## src/rtl/uart_pkg.sv

```systemverilog
// ---------------------------------------------------------------------------
// uart_pkg
// Shared types and constants for the parametrised UART transmitter.
//   uart_state_e : transmitter FSM states
//   PAR_*        : values accepted by the PARITY parameter
//   frame_cycles : length of one frame in clock cycles for a given format
// ---------------------------------------------------------------------------
package uart_pkg;

    typedef enum logic [2:0] {
        IDLE,
        START,
        DATA,
        PAR,
        STOP
    } uart_state_e;

    localparam int unsigned PAR_NONE = 0;
    localparam int unsigned PAR_ODD  = 1;
    localparam int unsigned PAR_EVEN = 2;

    // Start bit + data bits + optional parity bit + stop bits, each one bit period long.
    function automatic int unsigned frame_cycles(input int unsigned clk_div,
                                                 input int unsigned data_bits,
                                                 input int unsigned parity,
                                                 input int unsigned stop_bits);
        int unsigned n_bits;
        n_bits = 1 + data_bits + stop_bits;
        if (parity != PAR_NONE) begin
            n_bits = n_bits + 1;
        end
        return n_bits * clk_div;
    endfunction

endpackage

```

## src/rtl/uart_sync_fifo.sv

```systemverilog
// ---------------------------------------------------------------------------
// uart_sync_fifo
// Small synchronous FIFO buffering bytes ahead of the UART serialiser.
// Ports:
//   clk_48    in   clock
//   rst       in   synchronous active-high reset, empties the FIFO
//   push      in   write push_data (ignored while full)
//   push_data in   WIDTH-bit entry to store
//   pop       in   drop the head entry (ignored while level is zero)
//   pop_data  out  head entry, valid while not empty
//   full      out  level == DEPTH, decoded from the level register only
//   empty     out  registered empty flag
//   level     out  number of entries held
// DEPTH must be a power of two and at least 2.
// ---------------------------------------------------------------------------
module uart_sync_fifo
    import uart_pkg::*;
#(
    parameter int unsigned DEPTH = 4,
    parameter int unsigned WIDTH = 8
) (
    input  logic                     clk_48,
    input  logic                     rst,
    input  logic                     push,
    input  logic [WIDTH-1:0]         push_data,
    input  logic                     pop,
    output logic [WIDTH-1:0]         pop_data,
    output logic                     full,
    output logic                     empty,
    output logic [$clog2(DEPTH):0]   level
);

    localparam int unsigned PTR_W = $clog2(DEPTH);
    localparam logic [PTR_W:0] LEVEL_FULL = (PTR_W + 1)'(DEPTH);

    logic [WIDTH-1:0] mem_q [DEPTH];
    logic [PTR_W-1:0] wr_ptr_q;
    logic [PTR_W-1:0] rd_ptr_q;
    logic [PTR_W:0]   level_q;
    logic [PTR_W:0]   level_d;
    logic             empty_q;
    logic             do_push;
    logic             do_pop;

    assign full     = (level_q == LEVEL_FULL);
    assign empty    = empty_q;
    assign level    = level_q;
    assign pop_data = mem_q[rd_ptr_q];

    assign do_push = push && !full;
    assign do_pop  = pop && (level_q != '0);

    always_comb begin
        level_d = level_q;
        unique case ({do_push, do_pop})
            2'b10:   level_d = level_q + 1'b1;
            2'b01:   level_d = level_q - 1'b1;
            default: level_d = level_q;
        endcase
    end

    // Storage carries no reset; only pointers and level define what is valid.
    always_ff @(posedge clk_48) begin
        if (do_push) begin
            mem_q[wr_ptr_q] <= push_data;
        end
    end

    // The empty flag trails the level by one cycle, so a freshly written entry is
    // offered to the reader on the cycle after its write edge. The stale
    // "non-empty" cycle after a final pop is harmless: pops are gated on level_q.
    always_ff @(posedge clk_48) begin
        if (rst) begin
            wr_ptr_q <= '0;
            rd_ptr_q <= '0;
            level_q  <= '0;
            empty_q  <= 1'b1;
        end else begin
            if (do_push) begin
                wr_ptr_q <= wr_ptr_q + 1'b1;
            end
            if (do_pop) begin
                rd_ptr_q <= rd_ptr_q + 1'b1;
            end
            level_q <= level_d;
            empty_q <= (level_q == '0);
        end
    end

endmodule

```

## src/rtl/uart_tx_param.sv

```systemverilog
// ---------------------------------------------------------------------------
// uart_tx_param
// Parametrised UART transmitter: buffers bytes from a valid/ready stream in a
// small FIFO and serialises them LSB first as start/data/[parity]/stop frames.
// Ports:
//   clk_48     in   sole clock
//   rst        in   synchronous active-high reset; aborts any frame in flight
//   in_data    in   DATA_BITS-wide word to send
//   in_valid   in   in_data valid
//   in_ready   out  FIFO can accept (registered, no path from in_valid)
//   tx         out  serial line, idle high
//   dtr        in   host DTR
//   dsr, cd    out  loop back dtr
//   rts        in   host RTS; high permits a new frame to start
//   cts        out  loops back rts
//   busy       out  a frame is in progress
//   frame_done out  high on the last cycle of the last stop bit
//   fifo_level out  entries waiting in the FIFO
// ---------------------------------------------------------------------------
module uart_tx_param
    import uart_pkg::*;
#(
    parameter int unsigned CLK_DIV    = 10,
    parameter int unsigned DIV_W      = 16,
    parameter int unsigned DATA_BITS  = 8,
    parameter int unsigned PARITY     = 0,
    parameter int unsigned STOP_BITS  = 1,
    parameter int unsigned FIFO_DEPTH = 4
) (
    input  logic                          clk_48,
    input  logic                          rst,
    input  logic [DATA_BITS-1:0]          in_data,
    input  logic                          in_valid,
    output logic                          in_ready,
    output logic                          tx,
    input  logic                          dtr,
    output logic                          dsr,
    output logic                          cd,
    input  logic                          rts,
    output logic                          cts,
    output logic                          busy,
    output logic                          frame_done,
    output logic [$clog2(FIFO_DEPTH):0]   fifo_level
);

    // Bit index covers up to 8 data bits and up to 2 stop bits.
    localparam logic [DIV_W-1:0] DIV_LAST  = DIV_W'(CLK_DIV - 1);
    localparam logic [2:0]       DATA_LAST = 3'(DATA_BITS - 1);
    localparam logic [2:0]       STOP_LAST = 3'(STOP_BITS - 1);
    localparam bit               HAS_PAR   = (PARITY != PAR_NONE);
    localparam bit               ODD_PAR   = (PARITY == PAR_ODD);

    uart_state_e          state_q;
    uart_state_e          state_d;
    logic [DIV_W-1:0]     cnt_q;
    logic [DIV_W-1:0]     cnt_d;
    logic [2:0]           bit_q;
    logic [2:0]           bit_d;
    logic [DATA_BITS-1:0] shift_q;
    logic [DATA_BITS-1:0] shift_d;
    logic                 par_q;
    logic                 par_d;
    logic                 tx_q;
    logic                 tx_d;

    logic                 bit_end;
    logic                 start_ok;
    logic                 start_frame;
    logic                 fifo_pop;
    logic                 fifo_push;
    logic                 fifo_full;
    logic                 fifo_empty;
    logic [DATA_BITS-1:0] fifo_head;
    logic                 head_par;

    // ------------------------------------------------------------------
    // Input buffer
    // ------------------------------------------------------------------
    assign in_ready  = !fifo_full;
    assign fifo_push = in_valid && in_ready;

    uart_sync_fifo #(
        .DEPTH (FIFO_DEPTH),
        .WIDTH (DATA_BITS)
    ) u_fifo (
        .clk_48    (clk_48),
        .rst       (rst),
        .push      (fifo_push),
        .push_data (in_data),
        .pop       (fifo_pop),
        .pop_data  (fifo_head),
        .full      (fifo_full),
        .empty     (fifo_empty),
        .level     (fifo_level)
    );

    // Parity is fixed when the word is loaded so the shifter can consume bits freely.
    assign head_par = ODD_PAR ? ~^fifo_head : ^fifo_head;

    // ------------------------------------------------------------------
    // Frame sequencer
    // ------------------------------------------------------------------
    assign bit_end  = (cnt_q == DIV_LAST);
    // rts is only consulted here, i.e. at frame boundaries.
    assign start_ok = !fifo_empty && rts;

    always_comb begin
        state_d     = state_q;
        cnt_d       = cnt_q + 1'b1;
        bit_d       = bit_q;
        shift_d     = shift_q;
        par_d       = par_q;
        tx_d        = tx_q;
        start_frame = 1'b0;
        frame_done  = 1'b0;

        unique case (state_q)
            IDLE: begin
                cnt_d = '0;
                tx_d  = 1'b1;
                if (start_ok) begin
                    start_frame = 1'b1;
                end
            end

            START: begin
                if (bit_end) begin
                    state_d = DATA;
                    cnt_d   = '0;
                    bit_d   = '0;
                    tx_d    = shift_q[0];
                end
            end

            DATA: begin
                if (bit_end) begin
                    cnt_d = '0;
                    if (bit_q == DATA_LAST) begin
                        bit_d = '0;
                        if (HAS_PAR) begin
                            state_d = PAR;
                            tx_d    = par_q;
                        end else begin
                            state_d = STOP;
                            tx_d    = 1'b1;
                        end
                    end else begin
                        bit_d   = bit_q + 1'b1;
                        shift_d = shift_q >> 1;
                        tx_d    = shift_q[1];
                    end
                end
            end

            PAR: begin
                if (bit_end) begin
                    state_d = STOP;
                    cnt_d   = '0;
                    bit_d   = '0;
                    tx_d    = 1'b1;
                end
            end

            STOP: begin
                if (bit_end) begin
                    cnt_d = '0;
                    if (bit_q == STOP_LAST) begin
                        frame_done = 1'b1;
                        bit_d      = '0;
                        if (start_ok) begin
                            // Chain straight into the next start bit, no idle gap.
                            start_frame = 1'b1;
                        end else begin
                            state_d = IDLE;
                            tx_d    = 1'b1;
                        end
                    end else begin
                        bit_d = bit_q + 1'b1;
                    end
                end
            end

            default: begin
                state_d = IDLE;
                cnt_d   = '0;
                tx_d    = 1'b1;
            end
        endcase

        if (start_frame) begin
            state_d = START;
            cnt_d   = '0;
            bit_d   = '0;
            shift_d = fifo_head;
            par_d   = head_par;
            tx_d    = 1'b0;
        end
    end

    assign fifo_pop = start_frame;

    always_ff @(posedge clk_48) begin
        if (rst) begin
            state_q <= IDLE;
            cnt_q   <= '0;
            bit_q   <= '0;
            shift_q <= '0;
            par_q   <= 1'b0;
            tx_q    <= 1'b1;
        end else begin
            state_q <= state_d;
            cnt_q   <= cnt_d;
            bit_q   <= bit_d;
            shift_q <= shift_d;
            par_q   <= par_d;
            tx_q    <= tx_d;
        end
    end

    // ------------------------------------------------------------------
    // Outputs and modem-line loopback
    // ------------------------------------------------------------------
    assign tx   = tx_q;
    assign busy = (state_q != IDLE);
    assign dsr  = dtr;
    assign cd   = dtr;
    assign cts  = rts;

endmodule
```

## config.mk

```make
export PLATFORM = asap7
export DESIGN_NAME = uart_tx_param
export DESIGN_NICKNAME = d
export VERILOG_FILES = /design/src/rtl/uart_pkg.sv /design/src/rtl/uart_sync_fifo.sv /design/src/rtl/uart_tx_param.sv
export SDC_FILE = /design/constraint.sdc
export NUM_CORES = 1
export LEC_CHECK = 0
export ABC_AREA = 1
export BUFFER_PORTS_ARGS = -buffer_cell BUFx2_ASAP7_75t_R
export CAP_MARGIN = 5
export CORE_ASPECT_RATIO = 1.25
export CORE_UTILIZATION = 32
export CORNER = WC
export CTS_BUF_LIST = BUFx4_ASAP7_75t_R
export CTS_CLUSTER_DIAMETER = 10
export DETAILED_ROUTE_END_ITERATION = 16
export PLACE_DENSITY_LB_ADDON = 0.08
export SYNTH_ARGS = -nofsm -noshare
export SYNTH_HDL_FRONTEND = slang
export SYNTH_HIERARCHICAL = 1
export SYNTH_MINIMUM_KEEP_SIZE = 0
export SYNTH_SLANG_ARGS = --single-unit
```

## constraint.sdc

```tcl
# times in ps, capacitances in fF
create_clock -name clk_48 -period 580 [get_ports clk_48]
set_clock_uncertainty 15 [all_clocks]
set_input_delay 58 -clock clk_48 [delete_from_list [all_inputs] [get_ports clk_48]]
set_output_delay 58 -clock clk_48 [all_outputs]
set_load 1 [all_outputs]
```

# Yosys cells after proc, flatten, opt, wreduce, memory -nomap -nowiden
# Memories as Yosys holds them, arrays and structs flattened. A register that Yosys moved wholly into a read port is not among the register bits.
# Index checks and enable logic that the tools add are counted.
# Widths: inputs -> output; s select.
[classes]
addsub = 6
eq_ne = 26
mux = 40
n_bitwise = 2
reduce_logical = 24
[ops]
columns = ["cell", "count"]
rows = [
  ["$mux 3", 12],
  ["$mux 8", 4],
  ["$ne 3x2->1 const B", 7],
  ["$mux 1", 17],
  ["$add 16x1->16 const B", 1],
  ["$eq 16x4->1 const B", 1],
  ["$reduce_and 8->1", 2],
  ["$pmux 3 s5", 1],
  ["$ne 2x2->1 const B", 7],
  ["$eq 3x3->1 const B", 3],
  ["$logic_not 3->1", 3],
  ["$pmux 3 s3", 1],
  ["$reduce_bool 3->1", 3],
  ["$reduce_or 4->1", 2],
  ["$add 3x1->3 const B", 2],
  ["$eq 3x2->1 const B", 2],
  ["$ne 2x1->1 const B", 3],
  ["$pmux 3 s2", 1],
  ["$reduce_and 6->1", 1],
  ["$reduce_bool 2->1", 3],
  ["$add 2x1->2 const B", 2],
  ["$logic_and 1x1->1", 4],
  ["$mux 2", 2],
  ["$pmux 1 s4", 1],
  ["other kinds (10)", 13],
]
[word_totals]
ff_bits = 39
ramBits = 32
inputBits = 13
output_inout_bits = 10
memories = 1
[mem_list]
columns = ["memory", "depth", "word_bits", "read_ports", "rd_clocked_by_memory_dff", "write_ports", "line", "source"]
rows = [
  ["u_fifo.mem_q", 4, 8, 1, 1, 1, "uart_sync_fifo.sv:36", "logic [WIDTH-1:0] mem_q [DEPTH];"],
]

# Depth between registers and ports, before layout
# Gate-level depths: netlist of the first run.
[logic_depth]
depth_word = 9
mapped_depth = 12
depth_no_buf = 12

# Cells and area by module
# Netlist of the first run, hierarchy kept.
[modules_own_cells]
columns = ["module", "n_inst", "cells_each", "area_each_um2", "seq_area_each_um2"]
rows = [
  ["uart_tx_param", 1, 269, 30.195, 9.040],
  ["uart_sync_fifo", 1, 207, 28.548, 12.247],
]

# Worst setup path after synthesis of the first run
# No wires, ideal clock.
[synth_path]
path_kind = "flip-flop to flip-flop"
start = "register cnt_q[3]"
end = "register u_fifo.level_q[1] (netlist: u_fifo/level[1])"
t_arrival_ps = 505.8
t_required_ps = 535.7
path_slack_ps = 30.0
path_stages_with_launch = 12
n_path_buf = 0
period_less_slack_ps = 550.0
path_cell_list = "DFFHQNx1 > INVx1 > NAND2x1 > NOR2x1 > NAND2x1 > NOR2x1 > AOI21x1 > NOR2x2 > OAI21x1 > XNOR2x2 > AO21x1 > NOR2x1"
[synth_via]
elab_chain_len = 6
elab_cells_between_ends = 8
classes_between = "3 x eq/ne; 3 x mux; 2 x reduce/logical"
[synth_rtl]
columns = ["element", "line", "source"]
rows = [
  ["from (decl)", "uart_tx_param.sv:55", "logic [DIV_W-1:0] cnt_q;"],
  ["from (signal assigned)", "uart_tx_param.sv:212", "cnt_q <= cnt_d;"],
  ["$eq 16x4->1 (*)", "uart_tx_param.sv:103", "assign bit_end = (cnt_q == DIV_LAST);"],
  ["$mux 1 (*)", "uart_tx_param.sv:165", "if (bit_end) begin"],
  ["$pmux 1 s2 (*)", "uart_tx_param.sv:117", "unique case (state_q)"],
  ["via fifo_pop", "uart_tx_param.sv:69", "logic fifo_pop;"],
  ["$logic_and 1x1->1 (*)", "uart_sync_fifo.sv:51", "assign do_pop = pop && (level_q != '0);"],
  ["$eq 2x1->1 / $eq 2x2->1 (equally long branches)", "uart_sync_fifo.sv:55", "unique case ({do_push, do_pop})"],
  ["$pmux 3 s2 / $reduce_bool 2->1 (equally long branches)", "-", ""],
  ["to (signal assigned)", "uart_sync_fifo.sv:85", "level_q <= level_d;"],
  ["to (decl)", "uart_sync_fifo.sv:39", "logic [PTR_W:0] level_q;"],
]
# Mark *: on every way through the listed nets, which the timed path passes. The rest lies on a longest branch.
# A chain may end at the register's enable or synchronous reset.

# Worst setup path in the final report of the first run
[layout_path]
start = "register cnt_q[0]"
end = "register u_fifo.level_q[1] (netlist: u_fifo/level[1])"
# Same word-level chain as after synthesis.

==> summary.txt, run 1 <==
Critical path
  • FF-to-FF End: u_fifo/level[1]$_SDFFE_PP0P_
  • CP bufs+invs: 1
  • Critical Path Start Type: flip-flop
  • Worst Setup End Kind: flip-flop
  • CP max stage delay: 103 ps
  • Worst r2r path cells: 11
  • Reg2reg start: cnt_q[0]$_SDFF_PP0_
  • Worst-path fanout max: 6
  • Top delay family on crit path: simple AND/OR/NAND/NOR gates
  • CP arrival: roughly 590 ps
  • WP depth: 11
  • Crit-path cells: INVx2 -> NAND2x1 -> NOR2x1 -> NAND2x1 -> NOR2x1 -> AOI21x1 -> NOR2x2 -> OAI21x1 -> XNOR2x2 -> AO21x1 -> NOR2x1
  • Worst EP required: 636 ps
  • Crit-path slowest cell: DFFHQNx1
  • Critical path class: reg -> reg
  • Crit path top cell by count: NOR2x1
  • R2R Setup Slk: between 50 and 60 ps

Finish
  • Area overhead of the layout relative to synthesis: 8.09%
  • Commonest non-fill, non-tap cell in the layout: DFFHQNx1
  • Most frequent cells in the layout: DFFHQNx1, NOR2x1, INVx1, NAND2x1, AOI21x1
  • Share of cells above drive strength 1: 17.7%
  • Fill cells: 916
  • Antenna fix cells: 0
  • Post-layout net count: 519

Logic synthesis
  • Flops & latches, synth: 73
  • Register area share after synthesis: a little over a third
  • Avg Cell Area, Syn: between 0.1 and 0.15 µm²
  • Mapped cell area: between 50 and 60 µm²
  • Syn_nets: 489
  • YS warnings: 33
  • Yosys cell types: 26
  • Mapped Cells: 476

Floorplanning
  • Die Area: 242 µm²
  • Core area: 179 µm²
  • Die Ht: approximately 17 µm
  • Chip width: 14.1 µm
  • Num rows: 55
  • Starting Density: 32.8%
  • IO Pins: 23

Clocking
  • Clock latency on the worst-skew pair: 93 ps
  • Clk buf depth: 2
  • Setup bufs post-CTS: 0
  • Root buffer cell: BUFx4
  • Clock transition at path regs: 35 ps
  • TritonCTS Sinks: 73
  • Hold_buf cts: 8
  • CTS tree: done
  • TritonCTS Buffers: 9
  • Post-CTS Resized: 0
  • Max H-tree Level: 3

STA
  • Period utilization: 91.2%
  • Fmax achieved: 1890 MHz
  • Final Max Tran Viols: 0
  • Worst slew pin tran: about 180 ps
  • # setup viols final: 0
  • Tmin final: 529 ps
  • Hold Fails Final Rpt: 0
  • Unrepaired setup endpoints after global routing: false
  • Normalized max-slew margin: 43.4%
  • Setup TNS: 0 ps

GRT
  • First-pass GRT wire length: 1630 µm
  • Total track usage: 5.26%
  • GRT overflow: 0
  • Vias in the first global route: 3506
  • Largest net degree at the start of global routing: 18

Run status
  • Status: completed

Route
  • Wire per inst: ~1.6 µm
  • First-pass iteration count of the detailed router: 2
  • WL M3: 483 µm
  • Wire length on M4: 43 µm
  • Routed Antenna Nets: 0
  • Initial drt markers: 64
  • Via count: 3674
  • Drt total wl: 963 µm
  • DRT M2 WL: 416 µm
  • # DRC: 0
  • Via density: between 5 and 6

Worst hold path
  • Worst min-delay path startpoint: rst
  • Worst Hold Class: in -> reg
  • Hold Crit Depth: 2
  • Hold endpoint: shift_q[2]$_SDFFE_PP0P_

Place
  • Final Wtd Congestion: 0.523
  • I/O Buffers: 19
  • Post-DP HPWL: 726 µm

Power and ir drop
  • Power Density: 4430 nW/µm²
  • Leak pwr: 737 nW
  • PnR Total Power: 0.282 mW
  • Max rail drop VDD: just over 0.9 mV

Job
  • Maxcap violations: 0
-- sequential cells by signal, summed over array words and instances (netlist names), named ones only --
name	cells
bit_q	3
cnt_q	16
shift_q	8
state_q	3
tx	1
u_fifo/empty	1
u_fifo/level	3
u_fifo/mem_q	32
u_fifo/rd_ptr_q	2
u_fifo/wr_ptr_q	2
-- worst register-to-register path, stage by stage (launching register included) --
cell and delay (ps):
DFFHQNx1 103, INVx2 32, NAND2x1 25, NOR2x1 23
NAND2x1 21, NOR2x1 40, AOI21x1 41, NOR2x2 41
OAI21x1 40, XNOR2x2 75, AO21x1 37, NOR2x1 16
-- how the worst max path moves through the flow --
stage                                    from                            to
after floorplan           cnt_q[3]$_SDFF_PP0_  u_fifo/level[1]$_SDFFE_PP0P_
after global routing      cnt_q[0]$_SDFF_PP0_  u_fifo/level[1]$_SDFFE_PP0P_
after CTS                 cnt_q[9]$_SDFF_PP0_  u_fifo/level[1]$_SDFFE_PP0P_
after global placement    cnt_q[9]$_SDFF_PP0_  u_fifo/level[1]$_SDFFE_PP0P_
final                     cnt_q[0]$_SDFF_PP0_  u_fifo/level[1]$_SDFFE_PP0P_
after detailed placement  cnt_q[9]$_SDFF_PP0_  u_fifo/level[1]$_SDFFE_PP0P_
-- cells in the mapped netlist, drive strengths merged --
master | count | share of area (%)
NOR3 | 1 | 0.27
XOR2 | 1 | 0.27
XNOR2 | 2 | 0.55
OR3 | 10 | 1.5
INV | 62 | 4.7
BUF | 21 | 4.6
NAND2 | 58 | 8.7
NOR2 | 73 | 11
AO21 | 44 | 6.6
AOI21 | 50 | 9.9
OAI21 | 18 | 3.6
AND2 | 14 | 2.1
NAND3 | 17 | 4.6
DFFHQN | 73 | 36
OA21 | 9 | 1.6
OR4 | 1 | 0.17
AND3 | 20 | 3.2
AND4 | 2 | 0.37
-- per-stage QoR --
step / hold slack (ps) / std cells / cell area (µm²) / util [%] / setup slack (ps)
2_1_floorplan: 38.0 / 476 / 58.7 / - / 30.0
3_3_place_gp: 61.3 / 597 / 61.6 / 34.5 / 59.7
3_5_place_dp: 61.9 / 597 / 61.6 / 34.5 / 53.7
4_1_cts: 8.24 / 619 / 63.5 / 35.5 / 48.0
5_1_grt: 7.47 / 619 / 63.5 / 35.5 / 23.6
6_report: 12.2 / 619 / 63.5 / 35.5 / 51.2
-- per-layer routing --
metal / track usage [%] / vias up
M1: - / 1581
M3: 10.3 / 92
M2: 11.8 / 1976
M4: 1.86 / 22
M6: 0.0266 / 0
M7: 0 / -
M5: 1.66 / 3
-- power breakdown --
| group | switching [mW] | internal (mW) |
|---|---|---|
| Clock | 0.0407 | 0.0262 |
| Combinational | 0.0287 | 0.0240 |
| Sequential | 0.0131 | 0.148 |
| Total | 0.0824 | 0.198 |
-- cells by family (layout without fill, tap and decap cells) --
logic type                count (synthesis)  after routing  share of synthesized area [%]
xor gates and xnor gates                  3              3                          0.819
DFF                                      73             73                           36.2
buffers and inverters                    83            116                           9.31
and+or+nand+nor                         196            196                           32.0
AOI/OAI and AO/OA                       121            121                           21.6
-- area by class of cell --
cell class | instances | area [µm²] | area share, %
inverter | 62 | 2.78 | 4.39
clock inverter | 4 | 0.277 | 0.436
tap | 110 | 3.21 | 5.05
sequential | 73 | 21.3 | 33.5
timing repair buffer | 40 | 2.93 | 4.62
multi-input combinational | 320 | 32.0 | 50.4
clock buffer | 10 | 1.02 | 1.61
Power figures use the tool's default switching activity.
==> run 2, diff against run 1 <==
--- a/config.mk
+++ b/config.mk
@@ -6,6 +6,7 @@
 export NUM_CORES = 1
 export LEC_CHECK = 0
 export ABC_AREA = 1
+export ABC_CLOCK_PERIOD_IN_PS = 580
 export BUFFER_PORTS_ARGS = -buffer_cell BUFx2_ASAP7_75t_R
 export CAP_MARGIN = 5
 export CORE_ASPECT_RATIO = 1.25
@@ -14,7 +15,7 @@
 export CTS_BUF_LIST = BUFx4_ASAP7_75t_R
 export CTS_CLUSTER_DIAMETER = 10
 export DETAILED_ROUTE_END_ITERATION = 16
-export PLACE_DENSITY_LB_ADDON = 0.08
+export PLACE_DENSITY_LB_ADDON = 0.05
 export SYNTH_ARGS = -nofsm -noshare
 export SYNTH_HDL_FRONTEND = slang
 export SYNTH_HIERARCHICAL = 1
==> summary.txt, run 2 (synthesized netlist as in run 1, its figures left out) <==
Run status
  • Status: completed (unchanged)

Critical path
  • CP max stage delay: 104 ps (was 103 ps)
  • Top delay family on crit path: buffers and inverters (was simple AND/OR/NAND/NOR gates)
  • Worst EP required: 507 ps (was 636 ps)
  • Crit-path cells: INVx2 -> NAND2x1 -> NOR2x1 -> NAND2x1 -> NOR2x1 -> BUFx2 -> AND3x1 -> BUFx2 (was INVx2 -> NAND2x1 -> NOR2x1 -> NAND2x1 -> NOR2x1 -> AOI21x1 -> NOR2x2 -> OAI21x1 -> XNOR2x2 -> AO21x1 -> NOR2x1)
  • Reg2reg start: cnt_q[9]$_SDFF_PP0_ (was cnt_q[0]$_SDFF_PP0_)
  • Worst-path fanout max: 11 (was 6)
  • Worst Setup End Kind: primary output (was flip-flop)
  • R2R Setup Slk: 53 ps (was 51 ps)
  • Critical Path Start Type: flip-flop (unchanged)
  • Worst r2r path cells: 9 (was 11)
  • CP bufs+invs: 3 (was 1)
  • Crit-path slowest cell: DFFHQNx1 (unchanged)
  • CP arrival: 471 ps (was 585 ps)
  • FF-to-FF End: cnt_q[2]$_SDFF_PP0_ (was u_fifo/level[1]$_SDFFE_PP0P_)
  • Critical path class: reg -> out (was reg -> reg)

Finish
  • Register Area: 21.3 µm² (unchanged)
  • Final Core Density: 35.5% (about the same)
  • Antenna fix cells: 0 (unchanged)
  • Area overhead of the layout relative to synthesis: 8.22% (was 8.09%)
  • Commonest non-fill, non-tap cell in the layout: DFFHQNx1 (unchanged)
  • Share of cells above drive strength 1: 18.0% (was 17.7%)
  • Fill cells: 915 (was 916)
  • Largest register FFs: 32 (unchanged)
  • Reg with most FFs: u_fifo/mem_q (unchanged)
  • Most frequent cells in the layout: DFFHQNx1, NOR2x1, INVx1, NAND2x1, AOI21x1 (unchanged)
  • Design Area, Final: 63.6 µm² (was 63.5 µm²)
  • Post-Layout Cell Count: 620 (was 619)
  • Post-layout net count: 518 (was 519)
  • Area of the multi-input gates: 32.0 µm² (about the same)
  • Largest regs: u_fifo/mem_q: 32 flops, cnt_q: 16 flops, shift_q: 8 flops (unchanged)

Floorplanning
  • Die Area: 242 µm² (unchanged)
  • Core area: 179 µm² (unchanged)
  • Die Ht: 17.1 µm (unchanged)
  • IO Pins: 23 (unchanged)
  • Num rows: 55 (unchanged)
  • Starting Density: 32.8% (unchanged)
  • Chip width: 14.1 µm (unchanged)

STA
  • Normalized max-slew margin: 44.0% (was 43.4%)
  • Worst slew pin tran: 179 ps (was 181 ps)
  • # setup viols final: 0 (unchanged)
  • Fmax achieved: 1840 MHz (was 1890 MHz)
  • Hold Fails Final Rpt: 0 (unchanged)
  • Setup TNS: 0 ps (unchanged)
  • Tmin final: 544 ps (was 529 ps)
  • Period utilization: 93.9% (was 91.2%)
  • Final Max Tran Viols: 0 (unchanged)
  • Unrepaired setup endpoints after global routing: false (unchanged)

Power and ir drop
  • Int Pwr: 0.197 mW (was 0.198 mW)
  • Comb pwr share: 19.0% (was 18.9%)
  • Net switching power: 0.0853 mW (was 0.0824 mW)
  • Power Density: 4460 nW/µm² (was 4430 nW/µm²)
  • PnR Total Power: 0.283 mW (was 0.282 mW)
  • Switching part of the total: 30.1% (was 29.3%)
  • Reg power frac: 56.8% (was 57.4%)
  • Leak pwr: 737 nW (about the same)
  • Max rail drop VDD: 1.12 mV (was 0.936 mV)
  • Clock power share: 24.2% (was 23.8%)

GRT
  • Vias in the first global route: 3470 (was 3506)
  • GRT overflow: 0 (unchanged)
  • Total track usage: 5.29% (was 5.26%)
  • First-pass GRT wire length: 1630 µm (about the same)
  • Largest net degree at the start of global routing: 18 (unchanged)

Clocking
  • TritonCTS Buffers: 9 (unchanged)
  • Clock latency on the worst-skew pair: 94 ps (was 93 ps)
  • TritonCTS Sinks: 73 (unchanged)
  • Clock transition at path regs: 39 ps (was 35 ps)
  • Max H-tree Level: 3 (unchanged)
  • Clk buf depth: 2 (unchanged)
  • Setup bufs post-CTS: 0 (unchanged)
  • Root buffer cell: BUFx4 (unchanged)
  • CTS tree: done (unchanged)

Route
  • Initial drt markers: 47 (was 64)
  • # DRC: 0 (unchanged)
  • Wire per inst: 1.60 µm (was 1.56 µm)
  • Routed Antenna Nets: 0 (unchanged)
  • Via count: 3627 (was 3674)
  • Via density: 5.85 (was 5.94)
  • Drt total wl: 992 µm (was 963 µm)
  • First-pass iteration count of the detailed router: 2 (unchanged)

Place
  • I/O Buffers: 19 (unchanged)
  • Final Wtd Congestion: 0.501 (was 0.523)
  • Post-DP HPWL: 734 µm (was 726 µm)
  • Post-Place Cells: 596 (was 597)
  • Cell area after placement: 61.5 µm² (was 61.6 µm²)

Worst hold path
  • Hold endpoint: u_fifo/mem_q[1][6]$_DFFE_PP_ (was shift_q[2]$_SDFFE_PP0P_)
  • Worst min-delay path startpoint: in_data[6] (was rst)
  • Worst Hold Class: in -> reg (unchanged)
  • Hold Crit Depth: 4 (was 2)

Job
  • Maxcap violations: 0 (unchanged)
## run 2: cell count changes in the layout (fill, tap and decap cells not counted)
cell,before,now
BUFx2,39,38
NAND2x1,57,56
NAND2x2,1,2
INVx3,1,2
INVx2,7,9
BUFx4,10,9
## run 2: power by group through the flow
| stage | Combinational, mW | Clock, mW | Sequential [mW] |
|---|---|---|---|
| 5_1_grt | 0.0577 | 0.0742 | 0.162 |
| 6_report | 0.0538 | 0.0686 | 0.161 |
| 3_5_place_dp | 0.0540 | 0 | 0.166 |
| 3_3_place_gp | 0.0534 | 0 | 0.166 |
| 4_1_cts | 0.0548 | 0.0707 | 0.161 |
| 2_1_floorplan | 0.0492 | 0 | 0.164 |
## run 2: through the flow
step | setup slack (ps) | hold slack (ps)
global placement | 22.2 | 61.2
floorplan | 30.0 | 38.0
CTS | 12.3 | 9.49
global route | 9.20 | 8.18
detailed placement | 13.8 | 61.8
finish | 35.6 | 12.3
## run 2: what timing repair did
| item | CTS | global route |
|---|---|---|
| hold buffers | 8 | 0 |
| resized for setup | 0 | 1 |
| setup endpoints to repair | 0 | 1 |
| endpoints found under the hold margin | 32 | 0 |
## run 2: tightest hold or removal path, stage by stage
cell     delay (ps)
BUFx2            23
BUFx2            35
NOR2x1           19
AOI21x1          12
## run 2: layer usage
metal | global-route usage [%] | vias to the layer above | wire [µm]
M1 | - | 1581 | -
M2 | 11.8 | 1947 | 436
M3 | 10.5 | 72 | 492
M4 | 1.41 | 27 | 36
M5 | 2.09 | 0 | 26
M6 | 0 | 0 | 0
M7 | 0 | - | 0
## run 2: worst max path at each step
stage                             start                      endpoint  slack [ps]  cells past startpoint
floorplan           cnt_q[3]$_SDFF_PP0_  u_fifo/level[1]$_SDFFE_PP0P_          30                     11
global placement    cnt_q[3]$_SDFF_PP0_          cnt_q[14]$_SDFF_PP0_          22                     11
detailed placement  cnt_q[3]$_SDFF_PP0_          cnt_q[14]$_SDFF_PP0_          14                     11
CTS                 cnt_q[3]$_SDFF_PP0_          cnt_q[14]$_SDFF_PP0_          12                     11
global route        cnt_q[0]$_SDFF_PP0_                    frame_done           9                      8
finish              cnt_q[0]$_SDFF_PP0_                    frame_done          36                      8
## run 2: area by class of cell
type                            count  share of cell area (%)
Sequential cell                    73                    33.5
Tap cell                          110                    5.05
Clock inverter                      7                   0.734
Timing Repair Buffer               39                    4.50
Multi-Input combinational cell    320                    50.4
Inverter                           62                    4.38
Clock buffer                        9                    1.44
==> run 3, diff against run 2 <==
--- a/config.mk
+++ b/config.mk
@@ -18,6 +18,4 @@
 export PLACE_DENSITY_LB_ADDON = 0.05
 export SYNTH_ARGS = -nofsm -noshare
 export SYNTH_HDL_FRONTEND = slang
-export SYNTH_HIERARCHICAL = 1
-export SYNTH_MINIMUM_KEEP_SIZE = 0
 export SYNTH_SLANG_ARGS = --single-unit
==> summary.txt, run 3 <==
Run status
  • Status: completed (unchanged)

Power and ir drop
  • Clock power share: 23.1% (was 24.2%)
  • Leak pwr: 674 nW (was 737 nW)
  • Power Density: 5110 nW/µm² (was 4460 nW/µm²)
  • Comb pwr share: 24.1% (was 19.0%)
  • Reg power frac: 52.8% (was 56.8%)
  • Net switching power: 0.0903 mW (was 0.0853 mW)
  • Switching part of the total: 29.8% (was 30.1%)
  • Int Pwr: 0.212 mW (was 0.197 mW)
  • Max rail drop VDD: 1.03 mV (was 1.12 mV)

Clocking
  • Max H-tree Level: 3 (unchanged)
  • CTS tree: done (unchanged)
  • TritonCTS Sinks: 73 (unchanged)
  • Clock latency on the worst-skew pair: 94 ps (about the same)
  • Post-CTS Resized: 0 (unchanged)
  • Clk buf depth: 2 (unchanged)
  • TritonCTS Buffers: 9 (unchanged)
  • Root buffer cell: BUFx4 (unchanged)
  • Clock transition at path regs: 37 ps (was 39 ps)

Logic synthesis
  • Synth area leader: DFFHQNx1 (unchanged)
  • Synth area leaders: DFFHQNx1, AO21x1, NAND2x1 (was DFFHQNx1, NOR2x1, AOI21x1)
  • Xor/xnor share of the synthesized area: 0.879% (was 0.819%)
  • Post-synth top cells: DFFHQNx1, AO21x1, NAND2x1 (was DFFHQNx1, NOR2x1, INVx1, NAND2x1, AOI21x1)
  • Commonest register cell after synthesis: DFFHQNx1 (unchanged)
  • Flops & latches, synth: 73 (unchanged)
  • Largest family of logic cells by synthesized area: simple AND/OR/NAND/NOR gates (unchanged)
  • Register area share after synthesis: 38.9% (was 36.2%)
  • Syn_nets: 445 (was 489)
  • Avg Cell Area, Syn: 0.127 µm² (was 0.123 µm²)
  • Post-synthesis compound-gate area fraction: 23.3% (was 21.6%)
  • Post-synthesis simple-gate area fraction: 28.1% (was 32.0%)
  • Yosys cell types: 33 (was 26)
  • Most numerous cell in the Yosys netlist: DFFHQNx1 (unchanged)
  • Post-synth top area share: 38.9% (was 36.2%)
  • YS warnings: 1 (was 33)
  • Adder-Cell Fraction of Synth Area: 0% (unchanged)
  • FFs w/ async S/R, synth: 0% (unchanged)
  • Mapped cell area: 54.7 µm² (was 58.7 µm²)
  • Mapped Cells: 432 (was 476)

Finish
  • Share of cells above drive strength 1: 23.5% (was 18.0%)
  • Commonest non-fill, non-tap cell in the layout: DFFHQNx1 (unchanged)
  • Design Area, Final: 59.3 µm² (was 63.6 µm²)
  • Area overhead of the layout relative to synthesis: 8.37% (was 8.22%)
  • Largest register FFs: 32 (unchanged)
  • Post-layout net count: 468 (was 518)
  • Antenna fix cells: 0 (unchanged)
  • Largest regs: u_fifo.mem_q: 32 flops, cnt_q: 16 flops, shift_q: 8 flops (was u_fifo/mem_q: 32 flops, cnt_q: 16 flops, shift_q: 8 flops)
  • Most frequent cells in the layout: DFFHQNx1, AO21x1, NAND2x1, INVx1, NOR2x1 (was DFFHQNx1, NOR2x1, INVx1, NAND2x1, AOI21x1)
  • Reg with most FFs: u_fifo.mem_q (was u_fifo/mem_q)
  • Post-Layout Cell Count: 566 (was 620)

STA
  • Hold Fails Final Rpt: 0 (unchanged)
  • Worst slew pin tran: 231 ps (was 179 ps)
  • Final Max Tran Viols: 0 (unchanged)
  • Period utilization: 85.6% (was 93.9%)
  • Normalized max-slew margin: 27.7% (was 44.0%)
  • Fmax achieved: 2010 MHz (was 1840 MHz)
  • Setup TNS: 0 ps (unchanged)
  • Unrepaired setup endpoints after global routing: false (unchanged)
  • # setup viols final: 0 (unchanged)
  • Tmin final: 497 ps (was 544 ps)

Route
  • Routed Antenna Nets: 0 (unchanged)
  • Via count: 3393 (was 3627)
  • # DRC: 0 (unchanged)
  • Via density: 5.99 (was 5.85)
  • Initial drt markers: 36 (was 47)
  • First-pass iteration count of the detailed router: 2 (unchanged)
  • Drt total wl: 969 µm (was 992 µm)
  • Wire per inst: 1.71 µm (was 1.60 µm)

GRT
  • M4 Use GR: 1.77% (was 1.41%)
  • GRT overflow: 0 (unchanged)
  • Largest net degree at the start of global routing: 18 (unchanged)
  • Vias in the first global route: 3246 (was 3470)
  • M3 Usage GRT: 10.3% (was 10.5%)
  • Gr busiest metal: M2 (unchanged)
  • Total track usage: 5.42% (was 5.29%)
  • GRT M2 Usage: 12.7% (was 11.8%)
  • First-pass GRT wire length: 1570 µm (was 1630 µm)

Floorplanning
  • Chip width: 13.7 µm (was 14.1 µm)
  • Die Ht: 16.6 µm (was 17.1 µm)
  • Starting Density: 32.8% (about the same)
  • Num rows: 53 (was 55)
  • Die Area: 228 µm² (was 242 µm²)
  • Core area: 167 µm² (was 179 µm²)
  • IO Pins: 23 (unchanged)

Job
  • Maxcap violations: 0 (unchanged)

Critical path
  • Crit-path cells: NAND2x2 -> NOR2x1 -> AND2x4 -> NAND3x1 -> AOI21x1 -> BUFx2 -> NOR2x2 -> NAND2x1 -> AOI21x1 (was INVx2 -> NAND2x1 -> NOR2x1 -> NAND2x1 -> NOR2x1 -> BUFx2 -> AND3x1 -> BUFx2)
  • CP bufs+invs: 1 (was 3)
  • Critical path class: reg -> reg (was reg -> out)
  • Worst EP required: 634 ps (was 507 ps)
  • Worst-path fanout max: 9 (was 11)
  • CP max stage delay: 121 ps (was 104 ps)
  • Top delay family on crit path: simple AND/OR/NAND/NOR gates (was buffers and inverters)
  • Crit path top cell by count: AOI21x1
  • CP arrival: 551 ps (was 471 ps)
  • Worst Setup End Kind: flip-flop (was primary output)
  • Crit-path slowest cell: DFFHQNx1 (unchanged)
  • Critical Path Start Type: flip-flop (unchanged)

Place
  • Final Wtd Congestion: 0.525 (was 0.501)
  • Cell area after placement: 57.3 µm² (was 61.5 µm²)
  • I/O Buffers: 19 (unchanged)
  • Post-DP HPWL: 697 µm (was 734 µm)
  • Post-Place Cells: 542 (was 596)

Worst hold path
  • Worst Hold Class: in -> reg (unchanged)
==> run 3: cell types whose count changed after synthesis, sizes merged, moves of 8 or more <==
cell   change
AOI21     -33
NOR2      -24
OAI21      -8
OA21      +18
INV       -10
AO21      +23
NAND3      -8
==> run 3: cell type report <==
class	count	area [µm²]
Fill cell	806	108
Multi-Input combinational cell	285	28.6
Sequential cell	73	21.3
Tap cell	106	3.09
Timing Repair Buffer	34	2.49
Inverter	52	2.38
Clock buffer	10	1.02
Clock inverter	6	0.423
==> run 3: logic make-up after synthesis <==
group,Yosys count
flip-flops,73
AO/OA/AOI/OAI,127
XOR/XNOR,3
AND/OR/NAND/NOR,155
buffers and inverters,74
==> run 3: final timing paths <==
kind / start / endpoint / slack, ps / depth (start not counted)
worst min-delay path: rst / shift_q[7]$_SDFFE_PP0P_ / 8 / 2
worst max register to register: cnt_q[8]$_SDFF_PP0_ / shift_q[6]$_SDFFE_PP0P_ / 83 / 9
worst min register to register: shift_q[6]$_SDFFE_PP0P_ / shift_q[5]$_SDFFE_PP0P_ / 71 / 1
worst max-delay path: cnt_q[8]$_SDFF_PP0_ / shift_q[6]$_SDFFE_PP0P_ / 83 / 9
==> run 3: power groups by stage <==
| stage | Clock (mW) | Combinational, mW | Sequential, mW |
|---|---|---|---|
| after floorplan | 0 | 0.0657 | 0.164 |
| after global placement | 0 | 0.0724 | 0.165 |
| after detailed placement | 0 | 0.0726 | 0.165 |
| after CTS | 0.0725 | 0.0738 | 0.160 |
| after global routing | 0.0762 | 0.0774 | 0.161 |
| final | 0.0701 | 0.0729 | 0.160 |
==> run 3: through the flow <==
step | setup WS, ps | hold WS [ps] | util, % | power (mW)
5_1_grt | 57.9 | 0.914 | 35.5 | 0.315
3_3_place_gp | 91.4 | 70.0 | 34.3 | 0.237
3_5_place_dp | 85.1 | 70.0 | 34.3 | 0.237
2_1_floorplan | 138 | 55.7 | - | 0.229
6_report | 83.4 | 8.15 | 35.5 | 0.303
4_1_cts | 78.4 | 6.60 | 35.5 | 0.306
==> run 3: per-layer routing <==
metal	share of wire, %	routed length [µm]
M4	4.5	44
M3	47	456
M5	2.2	21
M2	46	445
M7	0	0
M6	0	0
==> run 3: timing repair <==
action	4_1_cts	5_1_grt
hold endpoints to repair	31	0
setup buffers	0	0
hold buffers	8	0
